===== config.mk =====
export PLATFORM = ihp-sg13g2
export DESIGN_NAME = parallel_to_serial
export DESIGN_NICKNAME = d
export VERILOG_FILES = /design/src/rtl/parallel_to_serial.sv
export SDC_FILE = /design/constraint.sdc
export NUM_CORES = 1
export LEC_CHECK = 0
export BUFFER_PORTS_ARGS = -buffer_cell sg13g2_buf_2
export CORE_AREA = 18 18 81 84
export DETAILED_ROUTE_END_ITERATION = 7
export DIE_AREA = 0 0 99 102
export PLACE_DENSITY_LB_ADDON = 0.12
export SLEW_MARGIN = 20
export SYNTH_ARGS = -nofsm -noshare
export SYNTH_HDL_FRONTEND = slang
export SYNTH_SLANG_ARGS = --single-unit

===== constraint.sdc =====
create_clock -name clk -period 1.81 [get_ports clk]
set_input_delay 0.362 -clock clk [delete_from_list [all_inputs] [get_ports clk]]
set_output_delay 0.362 -clock clk [all_outputs]
set_load 0.03 [all_outputs]

===== src/rtl/parallel_to_serial.sv =====
// Parallel-load, serial-out shifter for the SPI slave MISO return path.
// A word is captured on a load accepted while idle and is then driven out one
// bit per clock, MSB or LSB first. busy covers exactly DATA_WIDTH cycles.
module parallel_to_serial #(
    parameter int DATA_WIDTH = 8,
    parameter bit MSB_FIRST  = 1'b1
) (
    input  logic                  clk,
    input  logic                  rst_n,
    input  logic [DATA_WIDTH-1:0] parallel_in,
    input  logic                  load,
    output logic                  serial_out,
    output logic                  busy
);

    localparam int CNT_W = $clog2(DATA_WIDTH) + 1;
    localparam int SH_W  = DATA_WIDTH - 1;

    typedef enum logic {
        IDLE  = 1'b0,
        SHIFT = 1'b1
    } state_t;

    state_t            state_q, state_d;
    logic [CNT_W-1:0]  cnt_q, cnt_d;
    logic [SH_W-1:0]   shreg_q, shreg_d;
    logic              serial_out_q, serial_out_d;

    logic              first_bit;
    logic [SH_W-1:0]   rest_bits;
    logic              next_bit;
    logic [SH_W-1:0]   shreg_adv;

    // Bit-order selection: the first bit leaves immediately on acceptance,
    // the remaining DATA_WIDTH-1 bits wait in the shift register.
    always_comb begin
        if (MSB_FIRST) begin
            first_bit = parallel_in[DATA_WIDTH-1];
            rest_bits = parallel_in[DATA_WIDTH-2:0];
            next_bit  = shreg_q[SH_W-1];
            shreg_adv = shreg_q << 1;
        end else begin
            first_bit = parallel_in[0];
            rest_bits = parallel_in[DATA_WIDTH-1:1];
            next_bit  = shreg_q[0];
            shreg_adv = shreg_q >> 1;
        end
    end

    // Next-state logic: accept when idle, shift while cnt!=0, then one cycle
    // holding the last bit before returning to idle with the line at 0.
    always_comb begin
        state_d      = state_q;
        cnt_d        = cnt_q;
        shreg_d      = shreg_q;
        serial_out_d = 1'b0;
        unique case (state_q)
            IDLE: begin
                if (load) begin
                    serial_out_d = first_bit;
                    shreg_d      = rest_bits;
                    cnt_d        = CNT_W'(DATA_WIDTH - 1);
                    state_d      = SHIFT;
                end
            end
            SHIFT: begin
                if (cnt_q != '0) begin
                    serial_out_d = next_bit;
                    shreg_d      = shreg_adv;
                    cnt_d        = cnt_q - CNT_W'(1);
                end else begin
                    serial_out_d = 1'b0;
                    state_d      = IDLE;
                end
            end
            default: begin
                state_d = IDLE;
            end
        endcase
    end

    // State and output registers; synchronous reset overrides load.
    always_ff @(posedge clk) begin
        if (!rst_n) begin
            state_q      <= IDLE;
            cnt_q        <= '0;
            shreg_q      <= '0;
            serial_out_q <= 1'b0;
        end else begin
            state_q      <= state_d;
            cnt_q        <= cnt_d;
            shreg_q      <= shreg_d;
            serial_out_q <= serial_out_d;
        end
    end

    assign serial_out = serial_out_q;
    assign busy       = (state_q == SHIFT);

endmodule


==> results of run 1 <==
[metal layers]
| metal | wire, um | up-vias |
|---|---|---|
| Metal1 | - | 318 |
| Metal4 | 25 | 0 |
| Metal3 | 983 | 8 |
| Metal5 | 0 | - |
| Metal2 | 1210 | 243 |
[logic make-up (layout without fill, tap and decap cells)]
family / count (synthesis) / after routing / synth area share
simple gates: 34 / 34 / 0.250
compound gates: 14 / 14 / 0.109
flops: 13 / 13 / 0.496
mux: 6 / 6 / 0.0847
buf+inv: 6 / 21 / 0.0551
other cells: 1 / 13 / 0.00565
[registers in the layout (all words and copies together) (netlist names)]
signal and count:
shreg_q 7, cnt_q 4, busy 1, serial_out 1
[synthesized netlist by cell type]
cell      number  area [sq um]
inv_1          2          10.9
nand2b_1       3          27.2
mux2_1         6           109
or4_1          1          14.5
nor2_1         3          21.8
buf_4          2          29.0
dfrbpq_1      13           637
a221oi_1       1          14.5
nor2b_2        1          12.7
a21oi_2        1          14.5
o21ai_1        7          63.5
nor2b_1        1          9.07
a22oi_1        1          10.8
buf_8          1          23.6
nand2_1        2          14.5
nor3_1        21           191
buf_1          1          7.26
tiehi          1          7.26
a21oi_1        4          36.3
nor4_2         1          21.8
nand3_1        1          9.07
[path summary, 6_finish.rpt]
check                                start          to  cells past startpoint
worst max register to register    cnt_q[2]  shreg_q[0]                      5
worst min register to register  shreg_q[0]  shreg_q[0]                      2
worst min-delay path            shreg_q[0]  shreg_q[0]                      2
worst max-delay path              cnt_q[2]  shreg_q[0]                      5
[power groups by stage]
stage | clock (mW) | sequential (mW) | combinational (mW)
final | 0.100 | 0.430 | 0.0823
after global routing | 0.120 | 0.431 | 0.0926
after CTS | 0.106 | 0.429 | 0.0827
after detailed placement | 0 | 0.439 | 0.0825
after global placement | 0 | 0.439 | 0.0826
after floorplan | 0 | 0.436 | 0.0630
[layout by cell type (no fill, tap or decap), types with 2 or more instances in the layout]
cell      Yosys  layout
buf_2         0      15
buf_1         1       3
o21ai_1       7       7
nand2_1       2       2
a21oi_1       4       4
tiehi         1      13
mux2_1        6       6
nand2b_1      3       3
inv_1         2       3
nor2_1        3       3
nor3_1       21      21
dfrbpq_1     13      13
[final cells by class]
type,count,area [sq um]
multi-input combinational,54,570
clock inverter,1,5.44
tie,13,94.3
timing repair buffer,15,131
fill,273,2530
inverter,2,10.9
clock buffer,3,27.2
sequential,13,637
[worst max-delay path: cells and delay by family, from the launching register on]
kind	cells	cell delay (ps)
AO/OA/AOI/OAI	2	170
AND/OR/NAND/NOR	2	350
buffers and inverters	1	160
flip-flops	1	240
[per-stage QoR]
stage               utilization  instances
CTS                       0.368        101
floorplan                     -         86
global route              0.368        101
detailed placement        0.360         97
global placement          0.360         97
finish                    0.368        101
==> flow_summary.yaml, run 1 <==
outcome:
  status: "finished, final reports clean"
timing:
  finalSetupTns_ps: 0
  max-slew-margin-rel: 0.871
  timing.hold.ws_ps: 327
  finClkSkew_ps: 9.76
  tightest_slew_ps: 325
  setup_viol: 0
  fin_crit_ps: 1010
  hold_viol_final: 0
  drv_fanout: 0
  drv_slew: 0
  finalCritPeriodShare: 0.560
  setup_ws_ps: 797
  rsz0062_at_grt: "no"
  fmax_mhz: 987
job:
  maxCapViolCount: 0
die:
  die_x_um: 99
  taps: 0
  row_count: 17
  coreArea_sq_um: 4010
  die-area_sq_um: 10100
  start_util: 0.320
  die_h_um: 102
  io_pins: 13
routing:
  viasPerCell: 5.63
  drtAntennaViolNets: 0
  drt_iter0_drc: 29
  drc: 0
  drt_first_pass_iters: 4
  vias: 569
  wl_per_cell_um: 21.9
  wl_um: 2210
worst_setup_path:
  crit_fanout: 6
  cp_slowest_cell: "or4_1"
  path_cells: "or4_1 > buf_1 > a21oi_2 > a22oi_1 > nor2_1"
  cp_data_arrival_time_ps: 1090
  start_kind: "flip-flop"
  path_class: "flip-flop to flip-flop"
  regToRegSetupSlack_ps: 800
  cpPeakStageDelay_ps: 290
  cp-end-kind: "flip-flop"
  required_ps: 1880
placement:
  routabilityCongestion: 0.470
  dpl_cell_area_sq_um: 1440
  dp_hpwl_um: 1670
  place.port_buffers: 12
  place_ws_ps: 803
clock_tree:
  postCtsSetupBuffers: 0
  h-tree-depth: 1
  clkLatencyLatePin_ps: 180
  cts_sinks: 13
  root_buffer: "buf_2"
  cts_buffer_depth: 2
  cts_tree: "done"
  cts_buffers: 3
  cts_resized: 0
  cts_hold_buf: 0
  cts.clk_slew.worst_paths_ps: 90
yosys:
  ys_seq_area_frac: 0.496
  yosys_warnings: 1
  synth_area_per_cell_sq_um: 17.4
  ys_seq_elements: 13
  synth_cell_type_count: 21
  syn_area_sq_um: 1280
  synthCells: 74
global_routing:
  antenna_found_initial: 0
  metal3_usage: 0.0520
  grt_pass1_vias: 600
  metal4_usage: 0
  track_usage: 0.0342
  grt_max_degree: 9
  busiest_layer: "Metal2"
  use_metal2: 0.0884
  grt_pass1_wl_um: 3680
  grt_overflow: 0
pwr:
  switching_share: 0.206
  ir_drop_v: 0.00216
  p_seq_frac: 0.702
  powerDensity_nw_per_um2: 415
  internal_power_uw: 486
  finalPower_uw: 612
  pwr-share-clk: 0.163
  combPwrFrac: 0.134
  leakagePower_nw: 161
  power.switching_uw: 126
layout:
  design_area_sq_um: 1480
  fin_nets: 113
  area_growth_pct: 14.8
  antenna_cells: 0
  drive_above_1_share: 0.178
min_path:
  hold_path_class: "flip-flop to flip-flop"
Note: power is estimated with default switching activity, not from simulation.
==> inputs of run 2 (changes only) <==
==> constraint.sdc (replaced) <==
create_clock -name clk -period 1.1 [get_ports clk]
set_input_delay 0.22 -clock clk [delete_from_list [all_inputs] [get_ports clk]]
set_output_delay 0.22 -clock clk [all_outputs]
set_load 0.03 [all_outputs]
==> flow_summary.yaml, run 2 (synthesis gave the netlist of run 1 again) <==
clock_tree:
  clkLatencyLatePin_ps: 180
  cts.clk_slew.worst_paths_ps: 80
  root_buffer: "buf_2"
  postCtsSetupBuffers: 0
  cts_tree: "done"
  cts_sinks: 13
  cts_buffers: 3
  cts_hold_buf: 0
  cts_buffer_depth: 2
  h-tree-depth: 1
  cts_resized: 0
timing:
  fin_crit_ps: 939
  finalCritPeriodShare: 0.853
  drv_fanout: 0
  tightest_slew_ps: 299
  setup_viol: 0
  drv_slew: 0
  rsz0062_at_grt: "no"
  hold_viol_final: 0
  finalSetupTns_ps: 0
  max-slew-margin-rel: 0.881
  fmax_mhz: 1070
  finClkSkew_ps: 9.22
worst_setup_path:
  cp_data_arrival_time_ps: 1010
  cp-end-kind: "flip-flop"
  required_ps: 1170
  start_kind: "flip-flop"
  crit_fanout: 6
  path_class: "flip-flop to flip-flop"
layout:
  final_cell_mix: "nor3_1 (21), buf_2 (16), dfrbpq_1 (13), tiehi (13), o21ai_1 (7)"
  reg_top3: "shreg_q x7, cnt_q x4"
  fin_nets: 113
  largest_register_ffs: 7
  final_common_cell: "nor3_1"
  stdcell_count: 101
  area_growth_pct: 15.0
  final_util: 0.368
  drive_above_1_share: 0.188
  antenna_cells: 0
  top_register: "shreg_q"
pwr:
  leakagePower_nw: 161
  ir_drop_v: 0.00209
  powerDensity_nw_per_um2: 675
job:
  maxCapViolCount: 0
global_routing:
  antenna_found_initial: 0
  grt_max_degree: 9
  grt_overflow: 0
  grt_pass1_vias: 595
  track_usage: 0.0322
  grt_pass1_wl_um: 3500
outcome:
  status: "finished, final reports clean"
routing:
  wl_metal4_um: 15
  drc: 0
  metal3WireLength_um: 1030
  viasPerCell: 5.63
  wl_um: 2130
  drt_iter0_drc: 62
  drt_first_pass_iters: 4
  wl_per_cell_um: 21.1
  metal2Wirelength_um: 1090
  drtAntennaViolNets: 0
  vias: 569
placement:
  dp.cells: 97
  dp_hpwl_um: 1690
  routabilityCongestion: 0.472
  place.port_buffers: 12
die:
  taps: 0
  row_count: 17
  die_h_um: 102
  die-area_sq_um: 10100
  die_x_um: 99
  coreArea_sq_um: 4010
  io_pins: 13
  start_util: 0.320
min_path:
  hold_path_class: "input port to flip-flop"
-- run 2: cell types whose count changed in the layout (fill, tap and decap cells not counted) --
cell,before,now
buf_2,15,16
buf_1,3,2
-- run 2: metal layers --
metal / GRT usage / part of all wire
Metal2: 0.0785 / 0.51
Metal3: 0.0528 / 0.48
Metal4: 0 / 0.0070
Metal5: 0 / 0
-- run 2: worst max-delay path: stages (launching register included) --
cell and delay (ps):
dfrbpq_1 230, or4_1 290, buf_1 150, nor3_1 100
nor3_1 70
-- run 2: stage by stage --
step | power (mW) | hold WS [ps] | setup slack (ps) | cell area (sq um)
final | 0.997 | 208 | 161 | 1480
after global routing | 1.04 | 198 | 87.0 | 1480
after CTS | 1.01 | 205 | 158 | 1480
after detailed placement | 0.858 | 305 | 167 | 1440
after global placement | 0.857 | 297 | 169 | 1440
after floorplan | 0.822 | 280 | 304 | 1370
-- run 2: worst paths after layout --
kind	from	end	slack, ps	cells past startpoint
hold reg to reg	shreg_q[0]	shreg_q[0]	320	2
hold / removal	parallel_in[7]	serial_out	210	3
setup reg to reg	cnt_q[2]	shreg_q[4]	160	4
setup / recovery	cnt_q[2]	shreg_q[4]	160	4
-- run 2: final cells by class --
class	count	area (sq um)
flip-flops and latches	13	637
repair buffers	15	132
fillers	274	2530
multi-input cells	54	570
clock inverters	1	5.44
clock buffers	3	27.2
tie cells	13	94.3
inverters	2	10.9
-- run 2: power breakdown --
group	switching (mW)	total, mW	internal (mW)
registers	0.0235	0.708	0.684
clock network	0.0963	0.154	0.0576
logic	0.0758	0.135	0.0596
==> inputs of run 3 (changes only) <==
--- a/config.mk
+++ b/config.mk
@@ -5,10 +5,10 @@
 export SDC_FILE = /design/constraint.sdc
 export NUM_CORES = 1
 export LEC_CHECK = 0
-export BUFFER_PORTS_ARGS = -buffer_cell sg13g2_buf_2
-export CORE_AREA = 18 18 81 84
+export BUFFER_PORTS_ARGS = -buffer_cell sg13g2_buf_4
+export CORE_AREA = 35 35 98 101
 export DETAILED_ROUTE_END_ITERATION = 7
-export DIE_AREA = 0 0 99 102
+export DIE_AREA = 0 0 133 136
 export PLACE_DENSITY_LB_ADDON = 0.12
 export SLEW_MARGIN = 20
 export SYNTH_ARGS = -nofsm -noshare
==> flow_summary.yaml, run 3 (synthesis gave the netlist of run 1 again) <==
outcome:
  status: "finished, final reports clean"
worst_setup_path:
  path_common_cell: "nor3_1"
  cp_slowest_cell: "or4_1"
  cp_data_arrival_time_ps: 1000
  start_kind: "flip-flop"
  path_cells: "or4_1 > buf_1 > nor3_1 > nor3_1"
  cp-end-kind: "flip-flop"
  cp_num_buf_inv: 1
  required_ps: 1160
  path_class: "flip-flop to flip-flop"
  worst_path_dominant_cell_family: "simple AND/OR/NAND/NOR gates"
  crit_fanout: 6
  cpPeakStageDelay_ps: 290
pwr:
  pwr-share-clk: 0.154
  combPwrFrac: 0.143
  ir_drop_v: 0.00361
  powerDensity_nw_per_um2: 651
  internal_power_uw: 812
  power.switching_uw: 197
  leakagePower_nw: 148
  p_seq_frac: 0.703
  finalPower_mw: 1.01
  switching_share: 0.196
timing:
  fmax_mhz: 1060
  rsz0062_at_grt: "no"
  timing.hold.ws_ps: 223
  hold_viol_final: 0
  finalCritPeriodShare: 0.855
  drv_fanout: 0
  finClkSkew_ps: 5.39
  tightest_slew_ps: 268
  max-slew-margin-rel: 0.893
  setup_viol: 0
  fin_crit_ps: 940
  finalSetupTns_ps: 0
  drv_slew: 0
clock_tree:
  cts_buffers: 3
  clkLatencyLatePin_ps: 170
  cts.clk_slew.worst_paths_ps: 70
  postCtsSetupBuffers: 0
  cts_hold_buf: 0
  cts_buffer_depth: 2
  h-tree-depth: 1
  root_buffer: "buf_2"
  cts_resized: 0
  cts_tree: "done"
  cts_sinks: 13
global_routing:
  grt_max_degree: 9
  grt_pass1_vias: 631
  track_usage: 0.0195
  antenna_found_initial: 0
  grt_pass1_wl_um: 3850
  grt_overflow: 0
routing:
  drc: 0
  wl_metal4_um: 24
  viasPerCell: 5.60
  metal2Wirelength_um: 1250
  wl_per_cell_um: 23.9
  drt_first_pass_iters: 4
  drtAntennaViolNets: 0
  wl_um: 2440
  drt_iter0_drc: 38
  vias: 571
  metal3WireLength_um: 1160
layout:
  design_area_sq_um: 1550
  area_growth_pct: 20.6
  reg_top3: "shreg_q x7, cnt_q x4"
  largest_register_ffs: 7
  drive_above_1_share: 0.186
  final_common_cell: "nor3_1"
  final_cell_mix: "nor3_1 (21), dfrbpq_1 (13), tiehi (13)"
  antenna_cells: 0
  fin_nets: 114
  top_register: "shreg_q"
die:
  start_util: 0.338
  die_h_um: 136
  row_count: 16
  die-area_sq_um: 18100
  coreArea_sq_um: 3800
  die_x_um: 133
  taps: 0
  io_pins: 13
job:
  maxCapViolCount: 0
placement:
  dpl_cell_area_sq_um: 1520
  routabilityCongestion: 0.471
  dp_hpwl_um: 1930
  place.port_buffers: 12
min_path:
  hold_path_class: "input port to flip-flop"
## run 3: area by class of cell
type                            instances  area [sq um]
Fill cell                             238          2250
Sequential cell                        13           637
Multi-Input combinational cell         54           570
Timing Repair Buffer                   16           205
Tie cell                               13          94.3
Clock buffer                            3          27.2
Inverter                                2          10.9
Clock inverter                          1          5.44
## run 3: final timing paths
kind                            slack [ps]         end           start  depth (start not counted)
worst max-delay path                   160  shreg_q[4]        cnt_q[2]                          4
worst max register to register         160  shreg_q[4]        cnt_q[2]                          4
worst min register to register         320  shreg_q[0]      shreg_q[0]                          2
worst min-delay path                   220  serial_out  parallel_in[7]                          3
## run 3: metrics by stage
stage / instances / util / setup WS, ps
6_report: 102 / 0.407 / 160
5_1_grt: 102 / 0.407 / 77.5
4_1_cts: 102 / 0.407 / 155
3_5_place_dp: 98 / 0.399 / 172
3_3_place_gp: 98 / 0.399 / 170
2_1_floorplan: 86 / - / 304
## run 3: power by group through the flow
stage	Clock (mW)	Combinational, mW	Sequential (mW)
after detailed placement	0	0.145	0.723
final	0.155	0.144	0.710
after global routing	0.184	0.163	0.712
after CTS	0.165	0.145	0.709
after floorplan	0	0.104	0.718
after global placement	0	0.145	0.723
## run 3: tightest hold or removal path, cell delays in order
cell	delay, ps
buf_4	60
nand2_1	30
a21oi_1	60
## run 3: routing by layer
metal	share of wire	global-route usage	up-vias
Metal1	-	-	320
Metal5	0	0	-
Metal4	0.0099	0	0
Metal3	0.48	0.0356	9
Metal2	0.51	0.0431	242
